### config.mk
export PLATFORM = ihp-sg13g2
export DESIGN_NAME = ts_packet_collector
export DESIGN_NICKNAME = d
export VERILOG_FILES = /design/src/rtl/ts_packet_collector.sv
export SDC_FILE = /design/constraint.sdc
export NUM_CORES = 2
export LEC_CHECK = 0
export BUFFER_PORTS_ARGS = -buffer_cell sg13g2_buf_1
export CORE_AREA = 20 20 499 502
export DETAILED_ROUTE_END_ITERATION = 10
export DIE_AREA = 0 0 519 522
export GPL_ROUTABILITY_DRIVEN = 0
export GPL_TIMING_DRIVEN = 0
export PLACE_DENSITY = 0.83
export SKIP_CTS_REPAIR_TIMING = 1
export SYNTH_ARGS = -nofsm -noshare
export SYNTH_HDL_FRONTEND = slang
export SYNTH_SLANG_ARGS = --single-unit
### constraint.sdc
create_clock -name clk -period 2.2 [get_ports clk]
set_clock_uncertainty 0.2 [all_clocks]
set_input_delay 0.33 -clock clk [delete_from_list [all_inputs] [get_ports clk]]
set_output_delay 0.33 -clock clk [all_outputs]
set_load 0.02 [all_outputs]
### src/rtl/ts_packet_collector.sv
// ts_packet_collector
//
// Collects a byte-serial MPEG-TS stream into whole packets for the CSA
// descrambler. The collector hunts for the 0x47 sync byte, gathers one packet
// with the first byte at the MSB of pkt_data, and latches the scrambling-
// control bits and PID. It then presents the packet on a valid/ready handshake
// and holds it stable until it is taken. Sync lock is tracked with a
// saturating count of consecutive packets that start on 0x47.
//
// Ports:
//   clk         in   system clock, rising edge
//   rst_n       in   asynchronous active-low reset
//   byte_in     in   [7:0] stream byte
//   byte_valid  in   byte_in valid this cycle (no input backpressure)
//   pkt_data    out  [8*PKT_BYTES-1:0] packet, byte k at [W-1-8k -: 8]
//   pkt_valid   out  packet and header outputs valid and stable
//   pkt_ready   in   downstream accepts the packet
//   pkt_sc      out  [1:0] transport_scrambling_control (byte 3 [7:6])
//   pkt_pid     out  [12:0] PID ({byte 1 [4:0], byte 2})
//   locked      out  sync lock status
//   sync_loss   out  one-cycle pulse when lock is lost
//   overflow    out  one-cycle pulse when an input byte is dropped
module ts_packet_collector #(
  parameter int PKT_BYTES = 188,
  parameter int LOCK_PKTS = 3
) (
  input  logic                     clk,
  input  logic                     rst_n,
  input  logic [7:0]               byte_in,
  input  logic                     byte_valid,
  output logic [8*PKT_BYTES-1:0]   pkt_data,
  output logic                     pkt_valid,
  input  logic                     pkt_ready,
  output logic [1:0]               pkt_sc,
  output logic [12:0]              pkt_pid,
  output logic                     locked,
  output logic                     sync_loss,
  output logic                     overflow
);

  localparam int         DATA_W    = 8 * PKT_BYTES;
  localparam logic [7:0] SYNC_BYTE = 8'h47;
  localparam logic [7:0] LAST_IDX  = 8'(PKT_BYTES - 1);
  localparam logic [3:0] LOCK_CNT  = 4'(LOCK_PKTS);

  typedef enum logic [1:0] {
    HUNT    = 2'd0,
    COLLECT = 2'd1,
    HOLD    = 2'd2,
    EXPECT  = 2'd3
  } state_t;

  state_t              state_q, state_d;
  logic [7:0]          idx_q, idx_d;
  logic [3:0]          good_cnt_q, good_cnt_d;
  logic [DATA_W-1:0]   pkt_data_q, pkt_data_d;
  logic                pkt_valid_q, pkt_valid_d;
  logic [1:0]          pkt_sc_q, pkt_sc_d;
  logic [12:0]         pkt_pid_q, pkt_pid_d;
  logic                locked_q, locked_d;
  logic                sync_loss_q, sync_loss_d;
  logic                overflow_q, overflow_d;

  // Packet buffer is a shift register: after PKT_BYTES shifts the first byte
  // sits at the MSB, so no per-index write decode is needed.
  logic [DATA_W-1:0]   pkt_shift;
  logic                expect_step;

  assign pkt_shift = {pkt_data_q[DATA_W-9:0], byte_in};

  // Next-state and next-output computation for the collector FSM.
  always_comb begin
    state_d     = state_q;
    idx_d       = idx_q;
    good_cnt_d  = good_cnt_q;
    pkt_data_d  = pkt_data_q;
    pkt_valid_d = pkt_valid_q;
    pkt_sc_d    = pkt_sc_q;
    pkt_pid_d   = pkt_pid_q;
    sync_loss_d = 1'b0;
    overflow_d  = 1'b0;
    expect_step = 1'b0;

    case (state_q)
      HUNT: begin
        if (byte_valid && (byte_in == SYNC_BYTE)) begin
          pkt_data_d = pkt_shift;
          idx_d      = 8'd1;
          good_cnt_d = 4'd1;
          state_d    = COLLECT;
        end else begin
          state_d = HUNT;
        end
      end
      COLLECT: begin
        if (byte_valid) begin
          pkt_data_d = pkt_shift;
          idx_d      = idx_q + 8'd1;
          if (idx_q == LAST_IDX) begin
            // Header fields are taken from the buffer as it will be after
            // this final shift, i.e. with byte 0 at the MSB.
            pkt_pid_d   = {pkt_shift[DATA_W-12 -: 5], pkt_shift[DATA_W-17 -: 8]};
            pkt_sc_d    = pkt_shift[DATA_W-25 -: 2];
            pkt_valid_d = 1'b1;
            state_d     = HOLD;
          end else begin
            state_d = COLLECT;
          end
        end else begin
          state_d = COLLECT;
        end
      end
      HOLD: begin
        if (pkt_ready) begin
          // A byte on the handshake cycle is treated as the first byte
          // after the packet, so back-to-back packets lose nothing.
          pkt_valid_d = 1'b0;
          state_d     = EXPECT;
          expect_step = byte_valid;
        end else begin
          overflow_d = byte_valid;
          state_d    = HOLD;
        end
      end
      EXPECT: begin
        expect_step = byte_valid;
      end
      default: begin
        state_d = HUNT;
      end
    endcase

    if (expect_step) begin
      if (byte_in == SYNC_BYTE) begin
        good_cnt_d = (good_cnt_q < LOCK_CNT) ? (good_cnt_q + 4'd1) : LOCK_CNT;
        pkt_data_d = pkt_shift;
        idx_d      = 8'd1;
        state_d    = COLLECT;
      end else begin
        good_cnt_d  = 4'd0;
        sync_loss_d = locked_q;
        state_d     = HUNT;
      end
    end else begin
      sync_loss_d = 1'b0;
    end

    locked_d = (good_cnt_d == LOCK_CNT);
  end

  // State and registered outputs.
  always_ff @(posedge clk or negedge rst_n) begin
    if (!rst_n) begin
      state_q     <= HUNT;
      idx_q       <= 8'd0;
      good_cnt_q  <= 4'd0;
      pkt_data_q  <= '0;
      pkt_valid_q <= 1'b0;
      pkt_sc_q    <= 2'd0;
      pkt_pid_q   <= 13'd0;
      locked_q    <= 1'b0;
      sync_loss_q <= 1'b0;
      overflow_q  <= 1'b0;
    end else begin
      state_q     <= state_d;
      idx_q       <= idx_d;
      good_cnt_q  <= good_cnt_d;
      pkt_data_q  <= pkt_data_d;
      pkt_valid_q <= pkt_valid_d;
      pkt_sc_q    <= pkt_sc_d;
      pkt_pid_q   <= pkt_pid_d;
      locked_q    <= locked_d;
      sync_loss_q <= sync_loss_d;
      overflow_q  <= overflow_d;
    end
  end

  assign pkt_data  = pkt_data_q;
  assign pkt_valid = pkt_valid_q;
  assign pkt_sc    = pkt_sc_q;
  assign pkt_pid   = pkt_pid_q;
  assign locked    = locked_q;
  assign sync_loss = sync_loss_q;
  assign overflow  = overflow_q;

endmodule

==> out/metrics.cfg <==
[outcome]
status = finished with violations
violations = fanout limit

[clock_tree]
numCtsBuffers = 242
cts.htree.levels = 5
clk_pin_slew_ns = 0.03
cts_tree = done
root_buffer = buf_16
clk_latency_ns = 0.43
clock_sinks = 1537
clockBufferDepth = 4

[worst_setup_path]
cp_data_arrival_time_ns = 2.26
path_max_fanout = 8
worstSetupStartpointType = primary input
end_kind = register
crit_type = in2reg
worstPathRequired_ns = 2.31

[drt]
dr_wl_metal4_microns = 10900
wl_metal2_microns = 139000
metal3_length_microns = 154000
drtPass1Iterations = 5
via_count = 38900
avgRoutedWirePerCell_microns = 54.7
top_layer = Metal5
route.detailed.drc = 0
drtAntennaViolNets = 0
drt-initial-drc-count = 2554
via_per_inst = 7.00
routed_wl_microns = 304000

[logic_synthesis]
synthTopCellsByArea = dfrbpq_1, mux2_1, buf_8
syn_avg_cell_area_sq_um = 32.3
yosys.area.top_type_share = 0.700
yosys_warnings = 1
synth.distinct_cells = 29
yosysSeqAreaShare = 0.700
ys_seq_elements = 1537
synth_cells = 3334
yosysTopAreaCell = dfrbpq_1
synth_nets = 3346
netlist_area_sq_um = 108000

[grt]
grt_max_degree = 17
grt_pass1_vias = 40000
grt_usage = 0.139
grt_pass1_wl_microns = 411000
grt_overflow = 0
antenna_found_initial = 5

[timing]
max_slew_margin = 0.836
rsz0062_at_grt = false
final-setup-viol-count = 0
fanout_violations = 1
period_share = 0.977
hold_viol = 0
final.min_clock_period_ns = 2.15
max_freq_mhz = 465
tightestPinTransition_ns = 0.411
timing.final.max_slew_violations = 0

[floorplan]
rows = 126
die_x_microns = 519
io_pins = 1535
taps = 0
die_h_microns = 522
initial_core_util = 0.472
fp.coreArea_sq_um = 228000
die_area_sq_um = 271000

[placed_design]
place_area_sq_um = 122000
dp_cells = 5292
placement.io_buffers = 1533
hpwlAfterDp_microns = 243000

[power_and_ir_drop]
cellLeakagePower_nw = 7180
p_per_area_nw_per_um2 = 572
peakVddDrop_mv = 10.5

[layout]
final_cell_mix = buf_1, dfrbpq_1, mux2_1
area_growth_pct = 23.7
fin_area_sq_um = 133000
drive_gt1_frac = 0.0793
layout_commonest_cell = buf_1
stdcell_count = 5554
fin_nets = 5560

[min_path]
hold_path_class = reg2reg

[run]
maxCapViolations = 0

==> logic make-up after synthesis <==
kind of cell,synth area share
compound gates,0.00228
buf+inv,0.0368
flops,0.700
mux,0.255
simple gates,0.00504
xor+xnor,0.000810
==> layout make-up <==
| cell class | count | area, sq um |
|---|---|---|
| flip-flops and latches | 1537 | 75300 |
| plain buffers | 185 | 3910 |
| inverters | 8 | 45.4 |
| repair buffers | 1970 | 14400 |
| clock inverters | 1 | 5.44 |
| fillers | 9926 | 94900 |
| clock buffers | 244 | 11100 |
| diodes | 5 | 27.2 |
| multi-input cells | 1604 | 28300 |
==> stage by stage <==
| stage | setup slack (ns) | utilization | total power [W] | hold slack [ns] | TNS (ns) |
|---|---|---|---|---|---|
| after CTS | -0.286 | 0.583 | 0.0761 | -0.251 | -7.85 |
| after global routing | 0.00513 | 0.584 | 0.0776 | 0.0405 | 0 |
| after detailed placement | -0.751 | 0.534 | 0.0519 | 0.0711 | -400.16 |
| final | 0.0512 | 0.584 | 0.0762 | 0.0739 | 0 |
| after floorplan | 0.527 | - | 0.0482 | 0.0545 | 0 |
| after global placement | -33.88 | 0.521 | 0.0534 | 0.0645 | - |
==> cell usage after synthesis (all sizes together) <==
cell type,n
dfrbpq,1537
mux2,1511
buf,185
nand2,24
nand3,12
a21oi,10
and2,8
inv,8
nor2,8
o21ai,8
a22oi,5
nand2b,4
xnor2,4
xor2,2
a21o,1
a221oi,1
and3,1
nand3b,1
nor3,1
nor4,1
or2,1
or4,1
==> metal layers <==
metal / vias to the layer above / track usage
Metal5: - / 0.000470
Metal4: 52 / 0.00700
Metal3: 1228 / 0.251
Metal2: 19900 / 0.302
Metal1: 17700 / -
==> path summary, 6_finish.rpt <==
path | startpoint | to | slack (ns) | cells past startpoint
worst max register to register | state_q[1]$_DFFE_PN0P_ | pkt_pid[9]$_DFFE_PN0P_ | 0.14 | 13
max in group asynchronous | rst_n | pkt_data[1417]$_DFF_PN0_ | 0.10 | 8
min in group asynchronous | rst_n | pkt_data[1503]$_DFF_PN0_ | 0.51 | 3
worst min register to register | locked$_DFF_PN0_ | sync_loss$_DFF_PN0_ | 0.07 | 2
worst min-delay path | locked$_DFF_PN0_ | sync_loss$_DFF_PN0_ | 0.07 | 2
worst max-delay path | byte_valid | pkt_pid[9]$_DFFE_PN0P_ | 0.05 | 14
==> worst max-delay path, cell delays in order <==
cell           delay, ns
dlygate4sd3_1       0.37
buf_4               0.12
nand2b_2            0.04
buf_4               0.09
nor2_2              0.06
buf_8               0.08
buf_1               0.15
nand3_1             0.13
or4_1               0.23
buf_8               0.10
buf_4               0.13
buf_16              0.10
buf_2               0.15
mux2_1              0.17
==> power breakdown <==
part	internal (W)	switching [W]
Sequential	0.0396	0.000894
Combinational	0.00594	0.00529
Clock	0.0161	0.00833
Total	0.0617	0.0145
==> flip-flops by register name (all words and copies together), names as in the netlist <==
register    flops
pkt_pid        13
locked          1
state_q         2
good_cnt_q      4
pkt_data     1504
sync_loss       1
pkt_valid       1
pkt_sc          2
overflow        1
idx_q           8
(Power assumes the default switching activity.)
